### config.mk
export PLATFORM = asap7
export DESIGN_NAME = spi_master_tx_flat
export DESIGN_NICKNAME = d
export VERILOG_FILES = /design/src/rtl/spi_master_tx_if.sv /design/src/rtl/spi_master_tx.sv /design/src/flat_wrapper.sv
export SDC_FILE = /design/constraint.sdc
export NUM_CORES = 1
export LEC_CHECK = 0
export BUFFER_PORTS_ARGS = -buffer_cell BUFx2_ASAP7_75t_R
export CAP_MARGIN = 20
export CORE_ASPECT_RATIO = 0.8
export CORE_MARGIN = 0.75
export CORE_UTILIZATION = 30
export CORNER = BC
export CTS_BUF_LIST = BUFx2_ASAP7_75t_R
export CTS_CLUSTER_DIAMETER = 25
export CTS_CLUSTER_SIZE = 10
export DETAILED_ROUTE_END_ITERATION = 12
export PLACE_DENSITY = 0.58
export SLEW_MARGIN = 10
export SYNTH_ARGS = -nofsm -noshare
export SYNTH_HDL_FRONTEND = slang
export SYNTH_SLANG_ARGS = --single-unit
### constraint.sdc
# times in ps, capacitances in fF
create_clock -name clk -period 210 [get_ports clk]
set_input_delay 63 -clock clk [delete_from_list [all_inputs] [get_ports clk]]
set_output_delay 63 -clock clk [all_outputs]
set_load 5 [all_outputs]
### src/rtl/spi_master_tx_if.sv
// spi_master_tx_if -- bundle of the local handshake and SPI pins of spi_master_tx.
//
// Signals:
//   start    request a frame (local logic -> master)
//   tx_data  frame to send (local logic -> master)
//   rx_data  last received frame (master -> local logic)
//   busy     frame in progress, including the inter-frame gap
//   done     one-cycle pulse at frame end
//   sck      SPI clock, idles low
//   mosi     master data out
//   miso     slave data in
//   cs_n     active-low frame select
//
// Modports:
//   master  the spi_master_tx side
//   slave   the side that drives start/tx_data/miso and observes the rest
interface spi_master_tx_if #(
  parameter int DATA_W = 8
);
  logic              start;
  logic [DATA_W-1:0] tx_data;
  logic [DATA_W-1:0] rx_data;
  logic              busy;
  logic              done;
  logic              sck;
  logic              mosi;
  logic              miso;
  logic              cs_n;

  modport master (
    input  start, tx_data, miso,
    output rx_data, busy, done, sck, mosi, cs_n
  );

  modport slave (
    output start, tx_data, miso,
    input  rx_data, busy, done, sck, mosi, cs_n
  );
endinterface

### src/rtl/spi_master_tx.sv
// spi_master_tx -- SPI mode-0 master, MSB first, one DATA_W-bit frame per start.
//
// Ports:
//   clk    system clock
//   reset  asynchronous, active-high reset
//   bus    spi_master_tx_if.master: start/tx_data/busy/done/rx_data handshake
//          toward local logic plus sck/mosi/miso/cs_n toward the slave
//
// Frame timeline (edge 0 = accepting edge, D = CLK_DIV):
//   cs_n falls and mosi carries the MSB at edge 0, sck rises at D, then
//   DATA_W pulses of D high / D low, a final D-long low phase, a D-long
//   hold, and done at edge (2*DATA_W+2)*D. busy drops GAP_CYCLES later.
// All outputs come straight from registers.
module spi_master_tx #(
  parameter int CLK_DIV    = 2,
  parameter int DATA_W     = 8,
  parameter int GAP_CYCLES = 2
) (
  input logic            clk,
  input logic            reset,
  spi_master_tx_if.master bus
);

  localparam int DIV_W    = (CLK_DIV > 1) ? $clog2(CLK_DIV) : 1;
  localparam int BIT_W    = $clog2(DATA_W + 1);
  localparam int GAP_W    = (GAP_CYCLES > 1) ? $clog2(GAP_CYCLES) : 1;
  localparam int GAP_LAST = (GAP_CYCLES > 0) ? GAP_CYCLES - 1 : 0;

  localparam logic [DIV_W-1:0] DIV_LAST   = DIV_W'(CLK_DIV - 1);
  localparam logic [BIT_W-1:0] BIT_FULL   = BIT_W'(DATA_W);
  localparam logic [BIT_W-1:0] BIT_LAST   = BIT_W'(DATA_W - 1);
  localparam logic [GAP_W-1:0] GAP_LAST_V = GAP_W'(GAP_LAST);

  typedef enum logic [2:0] {
    IDLE,
    SETUP,
    SHIFT,
    HOLD,
    GAP
  } state_t;

  state_t            state_q, state_d;
  logic [DIV_W-1:0]  div_cnt_q, div_cnt_d;
  logic [BIT_W-1:0]  bit_cnt_q, bit_cnt_d;
  logic [GAP_W-1:0]  gap_cnt_q, gap_cnt_d;
  logic [DATA_W-1:0] tx_sh_q, tx_sh_d;
  logic [DATA_W-1:0] rx_sh_q, rx_sh_d;
  logic [DATA_W-1:0] rx_data_q, rx_data_d;
  logic              sck_q, sck_d;
  logic              mosi_q, mosi_d;
  logic              cs_n_q, cs_n_d;
  logic              busy_q, busy_d;
  logic              done_q, done_d;

  logic phase_end;
  logic gap_end;

  // Last clk cycle of the current sck half-period (or SETUP/HOLD wait).
  assign phase_end = (div_cnt_q == DIV_LAST);
  assign gap_end   = (gap_cnt_q == GAP_LAST_V);

  always_ff @(posedge clk or posedge reset) begin
    if (reset) begin
      state_q   <= IDLE;
      div_cnt_q <= '0;
      bit_cnt_q <= '0;
      gap_cnt_q <= '0;
      tx_sh_q   <= '0;
      rx_sh_q   <= '0;
      rx_data_q <= '0;
      sck_q     <= 1'b0;
      mosi_q    <= 1'b0;
      cs_n_q    <= 1'b1;
      busy_q    <= 1'b0;
      done_q    <= 1'b0;
    end else begin
      state_q   <= state_d;
      div_cnt_q <= div_cnt_d;
      bit_cnt_q <= bit_cnt_d;
      gap_cnt_q <= gap_cnt_d;
      tx_sh_q   <= tx_sh_d;
      rx_sh_q   <= rx_sh_d;
      rx_data_q <= rx_data_d;
      sck_q     <= sck_d;
      mosi_q    <= mosi_d;
      cs_n_q    <= cs_n_d;
      busy_q    <= busy_d;
      done_q    <= done_d;
    end
  end

  always_comb begin
    state_d   = state_q;
    div_cnt_d = '0;
    bit_cnt_d = bit_cnt_q;
    gap_cnt_d = '0;
    tx_sh_d   = tx_sh_q;
    rx_sh_d   = rx_sh_q;
    rx_data_d = rx_data_q;
    sck_d     = sck_q;
    mosi_d    = mosi_q;
    cs_n_d    = cs_n_q;
    busy_d    = busy_q;
    done_d    = 1'b0;

    case (state_q)
      IDLE: begin
        if (bus.start) begin
          tx_sh_d   = bus.tx_data;
          mosi_d    = bus.tx_data[DATA_W-1];
          rx_sh_d   = '0;
          bit_cnt_d = '0;
          cs_n_d    = 1'b0;
          busy_d    = 1'b1;
          state_d   = SETUP;
        end
      end

      SETUP: begin
        if (phase_end) begin
          sck_d   = 1'b1;
          state_d = SHIFT;
        end else begin
          div_cnt_d = div_cnt_q + 1'b1;
        end
      end

      SHIFT: begin
        if (!phase_end) begin
          div_cnt_d = div_cnt_q + 1'b1;
        end else if (sck_q) begin
          // Falling edge: sample miso before the slave reacts to this edge,
          // then present the next bit for the following rising edge.
          sck_d     = 1'b0;
          rx_sh_d   = {rx_sh_q[DATA_W-2:0], bus.miso};
          bit_cnt_d = bit_cnt_q + 1'b1;
          if (bit_cnt_q < BIT_LAST) begin
            tx_sh_d = tx_sh_q << 1;
            mosi_d  = tx_sh_q[DATA_W-2];
          end
        end else if (bit_cnt_q < BIT_FULL) begin
          sck_d = 1'b1;
        end else begin
          // Final low phase has run its full length; sck stays low.
          state_d = HOLD;
        end
      end

      HOLD: begin
        if (!phase_end) begin
          div_cnt_d = div_cnt_q + 1'b1;
        end else begin
          cs_n_d    = 1'b1;
          rx_data_d = rx_sh_q;
          done_d    = 1'b1;
          mosi_d    = 1'b0;
          if (GAP_CYCLES == 0) begin
            busy_d  = 1'b0;
            state_d = IDLE;
          end else begin
            state_d = GAP;
          end
        end
      end

      GAP: begin
        if (gap_end) begin
          busy_d  = 1'b0;
          state_d = IDLE;
        end else begin
          gap_cnt_d = gap_cnt_q + 1'b1;
        end
      end

      default: state_d = IDLE;
    endcase
  end

  assign bus.sck     = sck_q;
  assign bus.mosi    = mosi_q;
  assign bus.cs_n    = cs_n_q;
  assign bus.busy    = busy_q;
  assign bus.done    = done_q;
  assign bus.rx_data = rx_data_q;

endmodule

### src/flat_wrapper.sv
// flat-port wrapper written by rule: the top's interface ports become plain ports
module spi_master_tx_flat 
#(
  parameter int CLK_DIV    = 2,
  parameter int DATA_W     = 8,
  parameter int GAP_CYCLES = 2
)
  (clk, reset, bus_start, bus_tx_data, bus_miso, bus_rx_data, bus_busy, bus_done, bus_sck, bus_mosi, bus_cs_n);
  spi_master_tx_if #(.DATA_W(DATA_W)) bus_i ();
  input logic clk;
  input logic reset;
  input wire logic [$bits(bus_i.start)-1:0] bus_start;
  input wire logic [$bits(bus_i.tx_data)-1:0] bus_tx_data;
  input wire logic [$bits(bus_i.miso)-1:0] bus_miso;
  output wire logic [$bits(bus_i.rx_data)-1:0] bus_rx_data;
  output wire logic [$bits(bus_i.busy)-1:0] bus_busy;
  output wire logic [$bits(bus_i.done)-1:0] bus_done;
  output wire logic [$bits(bus_i.sck)-1:0] bus_sck;
  output wire logic [$bits(bus_i.mosi)-1:0] bus_mosi;
  output wire logic [$bits(bus_i.cs_n)-1:0] bus_cs_n;
  assign bus_i.start = bus_start;
  assign bus_i.tx_data = bus_tx_data;
  assign bus_i.miso = bus_miso;
  assign bus_rx_data = bus_i.rx_data;
  assign bus_busy = bus_i.busy;
  assign bus_done = bus_i.done;
  assign bus_sck = bus_i.sck;
  assign bus_mosi = bus_i.mosi;
  assign bus_cs_n = bus_i.cs_n;
  spi_master_tx #(.CLK_DIV(CLK_DIV), .DATA_W(DATA_W), .GAP_CYCLES(GAP_CYCLES)) u_core (.clk(clk), .reset(reset), .bus(bus_i));
endmodule
==> reports/summary.md <==
Number of sinks handled by clock tree synthesis: 37. The worst hold path belongs to the class primary input to register. During I/O placement, the number of pins put on the boundary was 25.

Setup violations remaining at the end of the flow were counted as 0. The row count came out at 31. By startpoint and endpoint, the worst setup path is classified as register to output port. The tree is rooted in a BUFx2_ASAP7_75t_R. TritonCTS built the clock tree. The cell depth of the worst flop-to-flop path came out at 5. Count of buffer and inverter cells on the critical path: 2. At the later pin of the worst-skew pair, clock insertion delay measures 38 ps. The endpoint identified for the worst register-to-register timing path is u_core.bit_cnt_q[1]. The largest individual stage delay along the critical path comes from the cell DFFASRHQNx1_ASAP7_75t_R. The run finished with clean final reports. The initial standard-cell utilization of the core is 0.307, and the critical path data required time is 147 ps. By area, the combinational part of the netlist is dominated by compound AO/OA/AOI/OAI gates. The post-cts hold buffer count is 0, and the final setup skew is 2.84 ps. The per-cell routed wire length is 1.51 um, and the tightest slew margin relative to the limit is 0.818. The synthesized-area fraction occupied by ao, oa, aoi and oai cells is 0.221, and the number of nets in the layout is 252.

Gate family responsible for the most delay along the worst path: flip-flops. For the number of global-route vias before repair, the log shows 1593. The worst register-to-register path begins at u_core.state_q[1]. Across all hold checks on the routed design, the worst slack comes to 36.8 ps. The predominant post-synthesis flop cell was DFFASRHQNx1_ASAP7_75t_R. The synthesized flop and latch total is 37.

In this run the mean area of a mapped cell was 0.155 um^2. Walking the worst path, the cells encountered are INVx1 > BUFx2. The height of the die is 10.0 um, and the path length in cells of the critical path is 2.

Arithmetic-cell share of the synthesized area counting full adders, half adders and majority gates: 0. The shortest clock period the worst path allows after layout was 191 ps. Longest individual stage delay on the worst path: 56 ps.

The detailed-placement wirelength estimate is 329 um, and the antenna diode count is 0. The share of the synthesized area in the top cell type is 0.513, and the area share of xor/xnor cells in the synthesized design is 0.00586. Final-report hold violation count: 0.

Count of instances resized after the clock tree is built: 0. Data arrives at the worst endpoint at 128 ps. Cell with the most instances after synthesis: DFFASRHQNx1_ASAP7_75t_R. Synthesis handed over a netlist of 177 instances. Summed over all instances, the cell type with the most area after synthesis is DFFASRHQNx1_ASAP7_75t_R.

The most critical setup path has its startpoint at u_core.bus.sck. The run gives 2 as the number of buffers on the longest clock path. The tools report the number of max-slew violations in the final report as 0. Setup repair after global routing left no endpoint under its margin. After detailed routing, the number of remaining DRC violations is 0. After detailed routing, the number of vias per cell comes to 5.82. Max-cap check violation count: 0.

The detail route stage leaves a number of antenna-violating nets equal to 0. Ranked by total cell area, the synthesized netlist is headed by DFFASRHQNx1_ASAP7_75t_R, INVx1_ASAP7_75t_R, AO22x1_ASAP7_75t_R, OA21x2_ASAP7_75t_R, OAI21x1_ASAP7_75t_R. For this run, the detailed router's first-pass iteration total came to 2. Setup slack on the worst reg-to-reg path comes out at 25 ps.

The simple-gate area share of the yosys netlist came out at 0.157. The signed area change from the synthesized netlist to the final layout is 18.5%, and the number of DRC violations after detailed-routing iteration 0 is 28. The storage element area came out at 14.0 um^2. For the summed negative setup slack over all endpoints, the log shows 0 ps. For the total setup buffers inserted after CTS, the log shows 0.

After clock tree synthesis, the clock-pin slew on the worst setup and hold paths is 25 ps. The filler cells instantiated in the layout total 436. The slew at the pin with the worst max-slew slack is 58.3 ps.

The critical path ends at bus_sck. Synthesis instantiated 32 different standard cells from the library. Highest net fanout along the worst path: 5. Summing every instance area after synthesis gives 27.4 um^2.

CTS built an H-tree with a depth of 2. Buffers placed on the I/O ports in this run total 24. The run gives 760 um as the first-pass GRT wire length. Timing would allow up to 5240 MHz.

The core region is 89.0 um^2. The floorplan step defined a die boundary enclosing 122 um^2. For this design the static power due to leakage is 13.9 nW. The tools report the type of origin of the critical path as a register. The worst setup path is captured at an output port. The commonest cells after synthesis are DFFASRHQNx1_ASAP7_75t_R, INVx1_ASAP7_75t_R, OA21x2_ASAP7_75t_R, NAND2x1_ASAP7_75t_R.

The share of synthesized area occupied by flip-flops and latches was 0.513. The fraction of final layout cells with drive strength greater than 1 was 0.278; the final estimated routing congestion in global placement was 0.506. The run gives 11.1 mV as the maximum resistive drop on vdd. The logs give 0.0487 for the aggregate global-route resource usage and 0 for the total congestion overflow.

The floorplan step set the die width to 12.2 um. TritonCTS created 5 clock buffers. For this design the ratio of total power to cell area is 37900 nW/um^2. The portion of the clock cycle consumed by the worst path in the final layout is 0.910.

The share of async-settable or async-resettable flops after synthesis was 1.00; the total via count after detailed routing was 1764. The routed design has 457 um of wire. The multi-input gate area in the final layout was 10.5 um^2; the number of warnings issued by yosys was 1. Entering global routing, the biggest net connects 38 pins.
cells in the final DEF (no fill, tap or decap), types with 3 or more instances in the layout:
cell,count
DFFASRHQNx1_ASAP7_75t_R,37
TIEHIx1_ASAP7_75t_R,37
BUFx2_ASAP7_75t_R,30
INVx1_ASAP7_75t_R,29
OA21x2_ASAP7_75t_R,11
NAND2x1_ASAP7_75t_R,10
OR3x1_ASAP7_75t_R,9
OAI21x1_ASAP7_75t_R,9
AO22x1_ASAP7_75t_R,9
NOR2x1_ASAP7_75t_R,6
AND4x1_ASAP7_75t_R,6
BUFx3_ASAP7_75t_R,6
AO21x2_ASAP7_75t_R,4
AND3x1_ASAP7_75t_R,4
AO21x1_ASAP7_75t_R,4
AO32x1_ASAP7_75t_R,4
AOI22x1_ASAP7_75t_R,4
OR2x2_ASAP7_75t_R,3
routing by layer:
layer / vias up / routed length, um / global-route usage
M1: 685 / - / -
M2: 988 / 213 / 0.124
M3: 82 / 190 / 0.0811
M4: 9 / 47 / 0.0244
M5: 0 / 6 / 0.0104
M6: 0 / 0 / 0
M7: - / 0 / 0
cells by family (layout without fill, tap and decap cells):
family                 after synthesis  in the layout
AND/OR/NAND/NOR                     45             45
AO/OA/AOI/OAI                       51             51
other                                1             37
buffers and inverters               42             70
XOR/XNOR                             1              1
flip-flops                          37             37
state kept, by name (all words and copies together), names as in the netlist:
register	flops
u_core.bus.rx_data	8
u_core.rx_sh_q	8
u_core.tx_sh_q	7
u_core.bit_cnt_q	4
u_core.state_q	3
u_core.bus.busy	1
u_core.bus.cs_n	1
u_core.bus.done	1
u_core.bus.mosi	1
u_core.bus.sck	1
u_core.div_cnt_q	1
u_core.gap_cnt_q	1
cell type report:
| cell class | count | area share |
|---|---|---|
| Timing Repair Buffer | 32 | 0.0791 |
| Tie cell | 37 | 0.0499 |
| Clock inverter | 2 | 0.00360 |
| Inverter | 30 | 0.0414 |
| Clock buffer | 6 | 0.0135 |
| Sequential cell | 37 | 0.433 |
| Tap cell | 62 | 0.0558 |
| Multi-Input combinational cell | 97 | 0.324 |
metrics by stage:
step,util,cell area (um^2),total power [W],setup slack [ps],std cells
after floorplan,-,28.9,0.00104,46.0,213
after global placement,0.358,31.9,0.00111,28.8,295
after detailed placement,0.358,31.9,0.00111,28.1,295
after CTS,0.364,32.4,0.00123,18.3,303
after global routing,0.364,32.4,0.00128,12.0,303
final,0.364,32.4,0.00123,19.0,303
worst reg2reg max path: cells and delay by family, from the launching register on:
kind | cells | stage delay (ps)
flops | 1 | 63
simple gates | 2 | 54
compound gates | 2 | 33
buf+inv | 1 | 23
where the power goes:
group          leakage [nW]  switching, W  internal, W
clock network         0.326     0.0000889    0.0000415
registers              4.13     0.0000691     0.000373
logic                  9.47      0.000375     0.000281
worst min-delay path by stage:
stage,start,end,cells after the start
3_5_place_dp,u_core.tx_sh_q[4],u_core.tx_sh_q[4],1
2_1_floorplan,u_core.tx_sh_q[3],u_core.tx_sh_q[3],1
4_1_cts,bus_tx_data[0],u_core.tx_sh_q[0],2
3_3_place_gp,u_core.tx_sh_q[4],u_core.tx_sh_q[4],1
6_report,bus_tx_data[0],u_core.tx_sh_q[0],2
5_1_grt,bus_tx_data[0],u_core.tx_sh_q[0],2
(Power assumes the default switching activity.)
